### config.mk
export PLATFORM = asap7
export DESIGN_NAME = gshare_param_ongorucu
export DESIGN_NICKNAME = d
export VERILOG_FILES = /design/src/rtl/gshare_param_ongorucu_pkg.sv /design/src/rtl/gshare_param_ongorucu_doygun_sayac.sv /design/src/rtl/gshare_param_ongorucu.sv
export SDC_FILE = /design/constraint.sdc
export NUM_CORES = 1
export LEC_CHECK = 0
export BUFFER_PORTS_ARGS = -buffer_cell BUFx3_ASAP7_75t_R
export CORE_ASPECT_RATIO = 1.1
export CORE_UTILIZATION = 60
export CORNER = BC
export CTS_CLUSTER_SIZE = 14
export DETAILED_ROUTE_END_ITERATION = 10
export PLACE_DENSITY_LB_ADDON = 0.05
export SYNTH_ARGS = -nofsm -noshare
export SYNTH_HDL_FRONTEND = slang
export SYNTH_SLANG_ARGS = --single-unit
### constraint.sdc
# times in ps, capacitances in fF
create_clock -name clk -period 590 [get_ports clk]
set_input_delay 29.5 -clock clk [delete_from_list [all_inputs] [get_ports clk]]
set_output_delay 29.5 -clock clk [all_outputs]
set_load 0.5 [all_outputs]
### src/rtl/gshare_param_ongorucu_pkg.sv
// Shared opcode, counter state and immediate decode helpers
// for the gshare branch predictor.
package ongorucu_paket;

    localparam logic [6:0] OP_B   = 7'b1100011;
    localparam logic [6:0] OP_JAL = 7'b1101111;

    typedef enum logic [1:0] {
        GT = 2'd0,
        ZT = 2'd1,
        ZA = 2'd2,
        GA = 2'd3
    } sayac_t;

    function automatic logic [31:0] b_imm(input logic [31:0] b);
        return {{20{b[31]}}, b[7], b[30:25], b[11:8], 1'b0};
    endfunction

    function automatic logic [31:0] j_imm(input logic [31:0] b);
        return {{12{b[31]}}, b[19:12], b[20], b[30:21], 1'b0};
    endfunction

endpackage

### src/rtl/gshare_param_ongorucu_doygun_sayac.sv
// Two-bit saturating counter step: up on taken, down on not taken,
// pinned at GA and GT.
module doygun_sayac
    import ongorucu_paket::*;
(
    input  sayac_t durum,
    input  logic   dallan,
    output sayac_t yeni
);

    always_comb begin
        yeni = durum;
        unique case (1'b1)
            dallan && (durum != GA): yeni = sayac_t'(durum + 2'd1);
            !dallan && (durum != GT): yeni = sayac_t'(durum - 2'd1);
            default: yeni = durum;
        endcase
    end

endmodule

### src/rtl/gshare_param_ongorucu.sv
// Gshare conditional branch predictor with speculative global history,
// misprediction repair and prediction/mispredict counters.
module gshare_param_ongorucu
    import ongorucu_paket::*;
#(
    parameter int PHT_IDX_BIT = 6,
    parameter int GGY_BIT     = 6,
    parameter int SAYAC_BIT   = 32
) (
    input  logic                 clk,
    input  logic                 rst,
    input  logic                 getir_gecerli,
    input  logic [31:0]          getir_ps,
    input  logic [31:0]          getir_buyruk,
    input  logic                 yurut_gecerli,
    input  logic [31:0]          yurut_ps,
    input  logic [GGY_BIT-1:0]   yurut_ggy,
    input  logic                 yurut_dallan,
    input  logic                 yurut_yanlis,
    output logic                 sonuc_dallan,
    output logic [31:0]          sonuc_dallan_ps,
    output logic [GGY_BIT-1:0]   sonuc_ggy,
    output logic [SAYAC_BIT-1:0] tahmin_sayaci,
    output logic [SAYAC_BIT-1:0] yanlis_sayaci
);

    localparam int PHT_N = 1 << PHT_IDX_BIT;

    sayac_t                 pht [PHT_N];
    sayac_t                 oku_durum;
    sayac_t                 yeni_durum;
    logic [GGY_BIT-1:0]     ggy_q;
    logic [GGY_BIT-1:0]     ggy_d;
    logic [PHT_IDX_BIT-1:0] oku_idx;
    logic [PHT_IDX_BIT-1:0] yaz_idx;
    logic                   is_b;
    logic                   is_j;
    logic                   b_gecerli;
    logic                   onarim;
    logic                   unused;

    assign is_b      = getir_buyruk[6:0] == OP_B;
    assign is_j      = getir_buyruk[6:0] == OP_JAL;
    assign b_gecerli = getir_gecerli && is_b;
    assign onarim    = yurut_gecerli && yurut_yanlis;

    assign oku_idx   = getir_ps[PHT_IDX_BIT+1:2] ^ PHT_IDX_BIT'(ggy_q);
    assign yaz_idx   = yurut_ps[PHT_IDX_BIT+1:2] ^ PHT_IDX_BIT'(yurut_ggy);
    assign oku_durum = pht[oku_idx];
    assign unused    = ^{yurut_ps[31:PHT_IDX_BIT+2], yurut_ps[1:0]};

    always_comb begin
        sonuc_dallan    = 1'b0;
        sonuc_dallan_ps = getir_ps + 32'd4;
        if (getir_gecerli) begin
            unique case (1'b1)
                is_j: begin
                    sonuc_dallan    = 1'b1;
                    sonuc_dallan_ps = getir_ps + j_imm(getir_buyruk);
                end
                is_b && oku_durum[1]: begin
                    sonuc_dallan    = 1'b1;
                    sonuc_dallan_ps = getir_ps + b_imm(getir_buyruk);
                end
                default: ;
            endcase
        end
    end

    // Repair from execute outranks the speculative shift of the same cycle.
    always_comb begin
        ggy_d = ggy_q;
        if (onarim)
            ggy_d = GGY_BIT'({yurut_ggy, yurut_dallan});
        else if (b_gecerli)
            ggy_d = GGY_BIT'({ggy_q, oku_durum[1]});
    end

    assign sonuc_ggy = ggy_q;

    doygun_sayac u_doygun_sayac (
        .durum  (pht[yaz_idx]),
        .dallan (yurut_dallan),
        .yeni   (yeni_durum)
    );

    always_ff @(posedge clk or negedge rst) begin
        if (!rst) begin
            for (int i = 0; i < PHT_N; i++)
                pht[i] <= ZT;
        end else if (yurut_gecerli) begin
            pht[yaz_idx] <= yeni_durum;
        end
    end

    always_ff @(posedge clk or negedge rst) begin
        if (!rst) begin
            ggy_q         <= '0;
            tahmin_sayaci <= '0;
            yanlis_sayaci <= '0;
        end else begin
            ggy_q <= ggy_d;
            if (b_gecerli)
                tahmin_sayaci <= tahmin_sayaci + 1'b1;
            if (onarim)
                yanlis_sayaci <= yanlis_sayaci + 1'b1;
        end
    end

endmodule

# ---- Word-level counts from Yosys, hierarchy flattened
# Cells that the tools add are included.
dict set report totals {
  ff_bits 198
  input_bits 108
  out_inout_bits 103
}
dict set report classes {
  add_sub_neg 7
  n_lt_le_gt_ge 3
  eq_ne 3
  n_mux 16
  bitwise 4
  n_reduce_logical 10
}
# op count
set op_table {}
lappend op_table {{128-bit bitwise mux} 1}
lappend op_table {{32-bit by 1-bit adder with 32-bit output (second input constant)} 2}
lappend op_table {{32-bit adder} 2}
lappend op_table {{32-bit one-hot mux with 2 select lines} 1}
lappend op_table {{32-bit by 3-bit adder with 32-bit output (second input constant)} 1}
lappend op_table {{32-bit two-way mux} 1}
lappend op_table {{2-bit binary-select mux with 6-bit select} 2}
lappend op_table {{7-bit equality test (second input constant)} 2}
lappend op_table {{7-bit >= comparator (second input constant)} 2}
lappend op_table {{6-bit inverter with 7-bit output} 2}
lappend op_table {{2-bit demux with 6-bit select} 1}
lappend op_table {{6-bit two-way mux} 2}
lappend op_table {{6-bit bitwise XOR} 2}
lappend op_table {{2-bit two-way mux} 5}
lappend op_table {{7-bit by 1-bit < comparator with 1-bit output (second input constant)} 1}
lappend op_table {{1-bit logical AND} 6}
lappend op_table {{2-bit one-hot mux with 2 select lines} 1}
lappend op_table {{2-bit nonzero test} 2}
lappend op_table {{2-bit by 1-bit adder with 2-bit output (second input constant)} 1}
lappend op_table {{1-bit two-way mux} 2}
lappend op_table {{2-bit != test (second input constant)} 1}
lappend op_table {{2-bit OR reduction} 1}
lappend op_table {{2-bit by 1-bit subtractor with 2-bit output (second input constant)} 1}
lappend op_table {{1-bit zero test} 1}

# ---- Logic depth before layout (Yosys ltp)
# Gate-level depths: netlist (run 1).
dict set report depth {
  depth_word 9
  ltp_mapped 21
  mapped_depth_nobuf 16
}

# ---- Modules after synthesis
# From an unflattened synthesis (run 1), not the netlist that was laid out.
dict set report hier_totals {
  hier_cells 1737
  area_unflattened_um2 222.010
}
# module instances cells_each area_each_um2
set by_module_without_submodules {}
lappend by_module_without_submodules {gshare_param_ongorucu 1 1734 221.689}
lappend by_module_without_submodules {doygun_sayac 1 3 0.321}

# ---- Worst setup path after synthesis (run 1)
# No wires, ideal clock.
dict set report synth_timing {
  kind {register to output}
  startpoint {register ggy_q[0], in the netlist sonuc_ggy[0]}
  endpoint {output port sonuc_dallan_ps[17]}
  arrival_time_ps 531.2
  required_ps 560.5
  path_slack_ps 29.3
  path_stages_with_launch 21
  path_buffers 4
  path_cell_list {DFFASRHQNx1 > XOR2x2 > BUFx3 > NAND2x1 > AO33x2 > OR4x1 > AND4x1 > AOI221x1 > BUFx3 > BUFx3 > BUFx3 > AND2x2 > AOI21x1 > FAx1 > AND5x1 > OA33x2 > AO221x1 > AOI221x1 > XOR2x2 > AO21x1 > XNOR2x2}
}
dict set report synth_via {
  elab_chain_len 8
}
# item line
set synth_rtl {}
lappend synth_rtl {{from (decl)} gshare_param_ongorucu.sv:32} ;# logic [GGY_BIT-1:0] ggy_q;
lappend synth_rtl {{from (signal assigned)} gshare_param_ongorucu.sv:102} ;# ggy_q <= ggy_d;
lappend synth_rtl {{6-bit bitwise XOR} gshare_param_ongorucu.sv:47} ;# assign oku_idx = getir_ps[PHT_IDX_BIT+1:2] ^ PHT_IDX_BIT'(ggy_q);
lappend synth_rtl {{6-bit inverter with 7-bit output (implied by the code)} gshare_param_ongorucu.sv:49} ;# assign oku_durum = pht[oku_idx];
lappend synth_rtl {{2-bit binary-select mux with 6-bit select} gshare_param_ongorucu.sv:49}
lappend synth_rtl {{2-bit two-way mux (implied by the code) (2 in a row)} gshare_param_ongorucu.sv:49}
lappend synth_rtl {{1-bit logical AND} gshare_param_ongorucu.sv:61} ;# is_b && oku_durum[1]: begin
lappend synth_rtl {{32-bit one-hot mux with 2 select lines} gshare_param_ongorucu.sv:56} ;# unique case (1'b1)
lappend synth_rtl {{32-bit two-way mux} gshare_param_ongorucu.sv:55} ;# if (getir_gecerli) begin
lappend synth_rtl {{to (decl)} gshare_param_ongorucu.sv:21} ;# output logic [31:0] sonuc_dallan_ps,
# Every way passes these cells. The select of a mux whose other input is x is not followed.

# ---- Worst setup path after layout (run 1)
dict set report layout_timing {
  startpoint {register ggy_q[0], in the netlist sonuc_ggy[0]}
  endpoint {output port sonuc_dallan_ps[21]}
}
# The elaborated chain is that of the path after synthesis.

==> results of run 1 <==
layout by cell type (no fill, tap or decap), types with 4 or more instances in the layout:
cell type,count
BUFx3,207
OA21x2,37
XNOR2x1,4
AOI221x1,5
XOR2x2,53
OA31x2,4
OA211x2,91
OAI21x1,80
OR5x1,12
NAND2x1,186
OA33x2,6
AO22x1,4
AOI21x1,73
AND2x2,105
NAND3x1,5
BUFx2,14
NOR2x1,49
CKINVDCx5p33,5
DFFASRHQNx1,198
INVx1,159
OR3x1,63
OR3x4,5
OR3x2,6
BUFx10,16
OR2x2,30
OR4x1,15
AO32x1,6
AO33x2,5
AND3x1,138
AND4x1,30
MAJx2,17
AOI211x1,8
BUFx6f,10
XNOR2x2,71
AO21x1,146
TIEHIx1,198
AND5x1,8
stage by stage:
step	power [mW]	util [%]	setup WS (ps)
floorplan	1.36	-	29.3
global placement	1.48	66.5	44.2
detailed placement	1.49	66.5	40.7
CTS	1.91	68.5	0.364
global route	1.98	69.1	-7.36
finish	1.92	69.1	2.42
registers in the layout, summed over array words and instances (netlist names):
signal and flops:
pht 128, yanlis_sayaci 32, tahmin_sayaci 32, sonuc_ggy 6
worst max-delay path by stage:
stage                       startpoint                  end  slack, ps  cells past startpoint
final                     sonuc_ggy[0]  sonuc_dallan_ps[21]          2                     19
after CTS                 sonuc_ggy[1]  sonuc_dallan_ps[21]        0.4                     16
after global placement    sonuc_ggy[0]  sonuc_dallan_ps[17]         44                     18
after detailed placement  sonuc_ggy[0]  sonuc_dallan_ps[17]         41                     18
after floorplan           sonuc_ggy[0]  sonuc_dallan_ps[17]         29                     20
after global routing      sonuc_ggy[0]  sonuc_dallan_ps[21]         -7                     19
layout make-up:
class / instances / share of cell area (%)
clock inverters: 12 / 0.962
well taps: 150 / 1.69
repair buffers: 233 / 8.03
flip-flops and latches: 198 / 29.0
clock buffers: 20 / 1.55
inverters: 159 / 2.68
multi-input cells: 1285 / 52.8
tie cells: 198 / 3.34
logic make-up (layout without fill, tap and decap cells):
logic type,count (synthesis),after routing,synth area share [%]
buf+inv,282,424,7.06
fa+ha+maj,18,18,1.07
simple gates,663,663,26.7
compound gates,476,476,23.2
xor+xnor,127,128,8.96
other cells,1,198,0.0192
flops,198,198,33.0
power by group:
part	internal [mW]	switching (mW)	total [mW]	leakage [nW]
registers	0.641	0.117	0.759	23.9
clock network	0.207	0.209	0.415	4.81
logic	0.372	0.377	0.749	128
worst max-delay path, cell delays in order (launching register included):
cell	delay (ps)
DFFASRHQNx1	45
BUFx3	19
XNOR2x2	32
BUFx3	18
NAND2x1	7
AO33x2	24
OR4x1	13
AND4x2	32
AOI221x1	18
BUFx3	18
BUFx6f	16
NAND3x2	29
AND5x1	36
OA33x2	25
AO221x2	29
AOI221x1	25
BUFx3	24
OA211x2	22
OR4x1	23
BUFx3	13
layer usage:
metal	track usage [%]	vias up	wire, um
M1	-	6529	-
M2	29.4	9812	1740
M3	30.2	1193	2790
M4	2.59	140	542
M5	3.11	0	151
M6	0	0	0
M7	0	-	0
timing repair:
action	CTS	global route
gates cloned	0	2
endpoints found under the hold margin	32	0
resized for setup	1	5
setup buffers	3	18
hold buffers	14	0
pin swaps	2	8
setup endpoints to repair	11	17
==> results_dict.tcl, run 1 <==
set metrics [dict create \
    status "finished clean" \
    yosysSeqAreaShare_pct 33.0 \
    regToRegStartpoint "yanlis_sayaci[1]" \
    final_area_sq_um 259 \
    synth_area_leaders "DFFASRHQNx1 (33%), NAND2x1 (7.1%), AO21x1 (5.6%)" \
    multiInputGateArea_sq_um 137 \
    cts_tree "done" \
    gp_congestion 0.598 \
    synth.most_common_cell "DFFASRHQNx1" \
    synthCells 1765 \
    num_vias 17700 \
    syn_to_final_growth_pct 13.8 \
    drv_slew 0 \
    irDropWorstVdd_mv 2.94 \
    yosys_warnings 1 \
    cts_root_buf "BUFx4" \
    ios 211 \
    netlist.area_leader.share_pct 33.0 \
    fin_hold_ws_ps 0.792 \
    cp_max_fo 32 \
    place_area_sq_um 249 \
    grt_pass1_vias 16100 \
    timing.rr.end "yanlis_sayaci[31]" \
    placed_cells 2186 \
    min_period_ps 588 \
    cts.sinks 198 \
    ant_nets 0 \
    start_util_pct 60.7 \
    synth_area_sq_um 228 \
    numCtsBuffers 17 \
    critPathCaptureType "output port" \
    synth.distinct_cells 46 \
    cp_data_arrival_time_ps 558 \
    final_cells 2255 \
    cp_data_required_time_ps 561 \
    worstMarginPinSlew_ps 218 \
    yosys.area.top_type "DFFASRHQNx1" \
    fin_nets 2201 \
    skew_ps 5.45 \
    r2r_setup_slack_ps 150 \
    grt_pass1_wl_mm 8.15 \
    final_layout_size_suffix_gt1_share_pct 33.7 \
    antennaDiodeCount 0 \
    vias_per_cell 7.84 \
    place_hpwl_mm 3.69 \
    syn_avg_cell_area_sq_um 0.129 \
    hold_path_class "in -> async" \
    worstSkewPairLatency_ps 68 \
    reg2regPathDepth 13 \
    num_rows 75 \
    clk_pin_slew_ps 15 \
    wirelength_mm 5.23 \
    n_fill_cell 2172 \
    period_share_pct 99.6 \
    regArea_sq_um 75.1 \
    synthArstFlopShare_pct 100 \
    ys_ff_latch 198 \
    routedWlPerCell_um 2.32 \
    first_iter_violations 572 \
    fmax_mhz 1700 \
    core_sq_um 375 \
    path_class "reg -> out" \
    dr.pass1.iters 4 \
    p_per_area_nw_per_um2 7420 \
    die_w_um 20.6 \
    leakagePower_nw 157 \
    dieArea_sq_um 461 \
    start_kind "register" \
    track_usage_pct 13.5 \
    synth_commonest_cells "DFFASRHQNx1 (198), NAND2x1 (186), INVx1 (159), AO21x1 (146), AND3x1 (138)" \
    htree_levels 4 \
    grt_max_degree 84 \
    die_h_um 22.4 \
    finalSetupTns_ps 0 \
    clk_path_buf_depth 2 \
    cap_violations 0 \
    setup_violations 0 \
    port_buffers 182 \
    route.detailed.drc 0 \
    slew-limit-headroom_pct 32.0 \
    synthFlopType "DFFASRHQNx1" \
    timing_hold_violations_final 0 \
    grt_remaining_overflow 0 \
]
Power figures use the tool's default switching activity.
==> run 2, diff against run 1 <==
--- a/config.mk
+++ b/config.mk
@@ -6,12 +6,14 @@
 export NUM_CORES = 1
 export LEC_CHECK = 0
 export BUFFER_PORTS_ARGS = -buffer_cell BUFx3_ASAP7_75t_R
+export CAP_MARGIN = 25
 export CORE_ASPECT_RATIO = 1.1
 export CORE_UTILIZATION = 60
 export CORNER = BC
 export CTS_CLUSTER_SIZE = 14
 export DETAILED_ROUTE_END_ITERATION = 10
 export PLACE_DENSITY_LB_ADDON = 0.05
+export SETUP_SLACK_MARGIN = 30.0
 export SYNTH_ARGS = -nofsm -noshare
 export SYNTH_HDL_FRONTEND = slang
 export SYNTH_SLANG_ARGS = --single-unit
==> run 2 against run 1 <==
  * Fmax grew 0.88%
  * Final area rose by 0.75%
  * Non-clock buffer count rose by 21
  * Die area unchanged
  * Via count is 1.3% higher
  * First-iteration DRC count decreased by 5.8%
  * Clock skew is 1.5 ps higher
  * Cell count grew 0.93%
  * Global-route usage rose by 0.22 points
  * Power down 0.88%
  * Sequential power about the same
  * Count of clock-buffer cells in the layout increased by 1
==> results_dict.tcl, run 2 (synthesized netlist as in run 1, its figures left out) <==
set metrics [dict create \
    num_rows 75 \
    ios 211 \
    die_w_um 20.6 \
    min_period_ps 582 \
    path_class "reg -> out" \
    cp_data_required_time_ps 561 \
    vias_per_cell 7.86 \
    leakagePower_nw 161 \
    p_per_area_nw_per_um2 7300 \
    r2r_setup_slack_ps 145 \
    wl_m4_um 586 \
    cts_root_buf "BUFx4" \
    worstMarginPinSlew_ps 199 \
    cp_data_arrival_time_ps 553 \
    die_h_um 22.4 \
    place_area_sq_um 249 \
    core_sq_um 375 \
    pre_cts_slack_ps 39.8 \
    fin_hold_ws_ps 4.30 \
    port_buffers 182 \
    htree_levels 4 \
    status "finished clean" \
    track_usage_pct 13.7 \
    fin_nets 2222 \
    gp_congestion 0.598 \
    cap_violations 0 \
    cts.sinks 198 \
    timing_hold_violations_final 0 \
    hold_depth 4 \
    final_layout_size_suffix_gt1_share_pct 34.9 \
    place_hpwl_mm 3.69 \
    route.detailed.drc 0 \
    numCtsBuffers 17 \
    reg2regPathDepth 13 \
    hold_path_class "in -> reg" \
    largest_register_ffs 128 \
    dr.pass1.iters 4 \
    min_to "sonuc_ggy[3]" \
    grt_pass1_wl_mm 8.25 \
    irDropWorstVdd_mv 2.90 \
    grt_setup_unrepaired "true" \
    clk_path_buf_depth 2 \
    wirelength_mm 5.30 \
    top_regs "pht: 128 flops, tahmin_sayaci: 32 flops, yanlis_sayaci: 32 flops" \
    timing.rr.end "yanlis_sayaci[31]" \
    syn_to_final_growth_pct 14.7 \
    grt_pass1_vias 16200 \
    setup_violations 0 \
    cts_tree "done" \
    regToRegStartpoint "yanlis_sayaci[1]" \
    first_iter_violations 539 \
    worstSkewPairLatency_ps 68 \
    final_area_sq_um 261 \
    fin_util_pct 69.6 \
    start_util_pct 60.7 \
    antennaDiodeCount 0 \
    period_share_pct 98.7 \
    clk_pin_slew_ps 15 \
    layout_commonest_cell "BUFx3" \
    ant_nets 0 \
    wl_m2_mm 1.77 \
    regMostFlops "pht" \
    critPathCaptureType "output port" \
    cp_max_fo 14 \
    grt_max_degree 106 \
    drv_slew 0 \
    skew_ps 6.95 \
    min_from "yurut_ggy[2]" \
    num_vias 17900 \
    routedWlPerCell_um 2.33 \
    mostFrequentLayoutCells "BUFx3 (218), DFFASRHQNx1 (198), TIEHIx1 (198), NAND2x1 (186), INVx1 (158)" \
    slew-limit-headroom_pct 37.7 \
    fmax_mhz 1720 \
    start_kind "register" \
    setup_ws_ps 7.53 \
    dieArea_sq_um 461 \
    grt_remaining_overflow 0 \
    m3_length_mm 2.80 \
]
[run 2: cell type report]
cell class	count	area, sq um
sequential	198	75.1
inverter	159	6.98
timing repair buffer	254	23.3
multi-input combinational	1285	137
tap	150	4.37
clock inverter	11	1.50
clock buffer	21	3.92
tie	198	8.66
fill	2071	114
[run 2: how the worst max path moves through the flow]
stage	from	endpoint	slack [ps]	cells past startpoint
final	sonuc_ggy[0]	sonuc_dallan_ps[31]	8	19
after detailed placement	sonuc_ggy[0]	sonuc_dallan_ps[17]	40	17
after global placement	sonuc_ggy[0]	sonuc_dallan_ps[17]	43	17
after CTS	sonuc_ggy[0]	sonuc_dallan_ps[29]	4	18
after floorplan	sonuc_ggy[0]	sonuc_dallan_ps[17]	31	20
after global routing	sonuc_ggy[0]	sonuc_dallan_ps[25]	-5	19
[run 2: through the flow]
| step | total power, mW | TNS [ps] | instances |
|---|---|---|---|
| floorplan | 1.36 | 0 | 1962 |
| finish | 1.91 | 0 | 2276 |
| global placement | 1.48 | 0 | 2187 |
| global route | 1.96 | -17.5 | 2276 |
| CTS | 1.90 | 0 | 2263 |
| detailed placement | 1.49 | 0 | 2187 |
[run 2: metal layers]
metal	vias up	GRT usage [%]	share of wire (%)
M1	6572	-	-
M2	9921	30.6	33
M3	1251	30.3	53
M4	149	2.53	11
M5	2	3.03	2.6
M6	0	0	0.019
M7	-	0	0
[run 2: what timing repair did]
| item | 4_1_cts | 5_1_grt |
|---|---|---|
| gates cloned | 5 | 0 |
| hold buffers | 17 | 0 |
| pin swaps | 28 | 33 |
| setup buffers | 22 | 12 |
| hold endpoints to repair | 47 | 0 |
| endpoints found under the setup margin | 31 | 27 |
| resized for setup | 25 | 14 |
[run 2: critical path: stages (launching register included)]
cell         delay (ps)
DFFASRHQNx1          54
XNOR2x2              48
AND2x2               24
AO33x2               30
OR4x1                25
AND4x2               17
AOI221x1             27
AND2x2               23
AOI21x1               9
FAx1                 22
AND5x1               35
BUFx3                16
OA31x2               22
OA31x2               21
OA211x2              25
BUFx3                16
NOR2x1                7
OA211x2              23
XNOR2x2              21
BUFx3                11
[run 2: power breakdown]
part | switching, mW | internal (mW) | leakage (nW) | total [mW]
clock network | 0.201 | 0.197 | 4.51 | 0.398
logic | 0.379 | 0.371 | 133 | 0.750
registers | 0.116 | 0.641 | 23.9 | 0.757
==> run 3, diff against run 2 <==
--- a/config.mk
+++ b/config.mk
@@ -12,6 +12,7 @@
 export CORNER = BC
 export CTS_CLUSTER_SIZE = 14
 export DETAILED_ROUTE_END_ITERATION = 10
+export MAX_ROUTING_LAYER = M5
 export PLACE_DENSITY_LB_ADDON = 0.05
 export SETUP_SLACK_MARGIN = 30.0
 export SYNTH_ARGS = -nofsm -noshare
==> run 3 against run 2 <==
  * Combinational power about the same
  * Die area unchanged
  * Largest power group unchanged
  * Core utilization shrank 0.64 points
  * Routed wire length is 0.17% lower
  * Cell count decreased by 0.88%
  * Register-to-register slack about the same
  * Critical path depth decreased by 2
  * Sequential power barely moved
  * Sequential share of layout area is 0.27 points higher
  * Largest cell class unchanged
==> results_dict.tcl, run 3 (synthesized netlist as in run 1, its figures left out) <==
set metrics [dict create \
    start_kind "register" \
    mostFrequentLayoutCells "BUFx3 (201), DFFASRHQNx1 (198), TIEHIx1 (198), NAND2x1 (185), INVx1 (159)" \
    slew-limit-headroom_pct 32.8 \
    critPathSlowestCell "DFFASRHQNx1" \
    pre_cts_slack_ps 40.4 \
    critPathCaptureType "output port" \
    final_cells 2256 \
    core_sq_um 375 \
    timing_hold_violations_final 0 \
    ant_nets 0 \
    clk_pin_slew_ps 14 \
    cts.sinks 198 \
    grt_remaining_overflow 0 \
    top_regs "pht: 128 flops, tahmin_sayaci: 32 flops, yanlis_sayaci: 32 flops" \
    period_share_pct 97.9 \
    first_iter_violations 447 \
    wirelength_mm 5.29 \
    vias_per_cell 7.83 \
    dieArea_sq_um 461 \
    grt_pass1_wl_mm 8.25 \
    power_frac_comb_pct 39.1 \
    cts_tree "done" \
    cp_data_required_time_ps 561 \
    p_int_mw 1.22 \
    route.detailed.drc 0 \
    cap_violations 0 \
    worstMarginPinSlew_ps 215 \
    worstSkewPairLatency_ps 67 \
    hold_path_class "in -> async" \
    grt_pass1_vias 16200 \
    p_per_area_nw_per_um2 7390 \
    path_common_cell "BUFx3" \
    num_vias 17700 \
    path_cells "XOR2x2, BUFx6f, NAND2x1, AO33x2, OR4x1, AND4x2, AOI221x1, BUFx3, NOR2x1, AO22x1, AO21x1, AO222x2, OR3x2, AND2x2, OA22x2, OR5x1, BUFx3" \
    gp_congestion 0.670 \
    p_total_mw 1.91 \
    clk_path_buf_depth 2 \
    irDropWorstVdd_mv 2.80 \
    fin_util_pct 69.0 \
    finalSetupTns_ps 0 \
    track_usage_pct 17.9 \
    port_buffers 182 \
    antennaDiodeCount 0 \
    swShare_pct 36.0 \
    numCtsBuffers 17 \
    dr.pass1.iters 4 \
    status "finished clean" \
    crit_path_max_incr_delay_ps 52 \
    fin_nets 2202 \
    die_w_um 20.6 \
    clockPowerShare_pct 21.3 \
    cpLargestDelayFamily "simple AND/OR/NAND/NOR gates" \
    largest_register_ffs 128 \
    grt_max_degree 83 \
    die_h_um 22.4 \
    routedWlPerCell_um 2.34 \
    syn_to_final_growth_pct 13.7 \
    min_period_ps 577 \
    leakagePower_nw 158 \
    critPathBufInv 3 \
    place_hpwl_mm 3.72 \
    htree_levels 4 \
    placed_cells 2187 \
    cts_root_buf "BUFx4" \
    layout_commonest_cell "BUFx3" \
    cp_max_fo 13 \
    path_class "reg -> out" \
    final_layout_size_suffix_gt1_share_pct 33.9 \
    setup_ws_ps 12.7 \
    setup_violations 0 \
    grt_setup_unrepaired "true" \
    seqPwrFrac_pct 39.7 \
    fmax_mhz 1730 \
    drv_slew 0 \
    place_area_sq_um 249 \
    num_rows 75 \
    start_util_pct 60.7 \
    fin_hold_ws_ps 0.228 \
    power.switching_mw 0.688 \
    skew_ps 6.03 \
    ios 211 \
    regMostFlops "pht" \
    cp_data_arrival_time_ps 548 \
    final_area_sq_um 259 \
]
==> run 3: final timing paths <==
check / start / to / slack (ps) / depth (start not counted)
max: sonuc_ggy[0] / sonuc_dallan_ps[30] / 13 / 17
min: rst / pht[9] / 0.2 / 2
max reg2reg: yanlis_sayaci[1] / yanlis_sayaci[31] / 144 / 13
min reg2reg: pht[85] / pht[85] / 39 / 1
max in group asynchronous: rst / pht[118] / 429 / 3
min in group clk: yurut_ggy[1] / sonuc_ggy[2] / 5 / 4
==> run 3: power by group through the flow <==
stage,combinational (mW),sequential (mW),clock (mW)
global route,0.775,0.766,0.425
global placement,0.715,0.766,0
detailed placement,0.722,0.769,0
floorplan,0.613,0.751,0
finish,0.747,0.758,0.407
CTS,0.739,0.757,0.411
==> run 3: final cells by class <==
type	count	area [sq um]
tap	150	4.37
inverter	159	6.95
multi-input combinational	1284	137
clock inverter	8	0.962
fill	2112	116
timing repair buffer	235	21.5
sequential	198	75.1
tie	198	8.66
clock buffer	24	4.40
==> run 3: timing repair <==
item | 4_1_cts | 5_1_grt
endpoints found under the setup margin | 25 | 22
resized for setup | 14 | 8
hold endpoints to repair | 16 | 0
cloned | 3 | 0
setup buffers | 17 | 3
hold buffers | 14 | 0
pin swaps | 17 | 13
==> run 3: layer usage <==
layer  part of all wire [%]  routed length, um  up-vias  GRT usage [%]
M7                        0                  0        -              -
M5                      2.7                142        0           3.12
M3                       53               2820     1187           30.6
M4                       10                547      155           2.15
M6                        0                  0        0              -
M2                       34               1780     9783           30.5
M1                        -                  -     6530              -
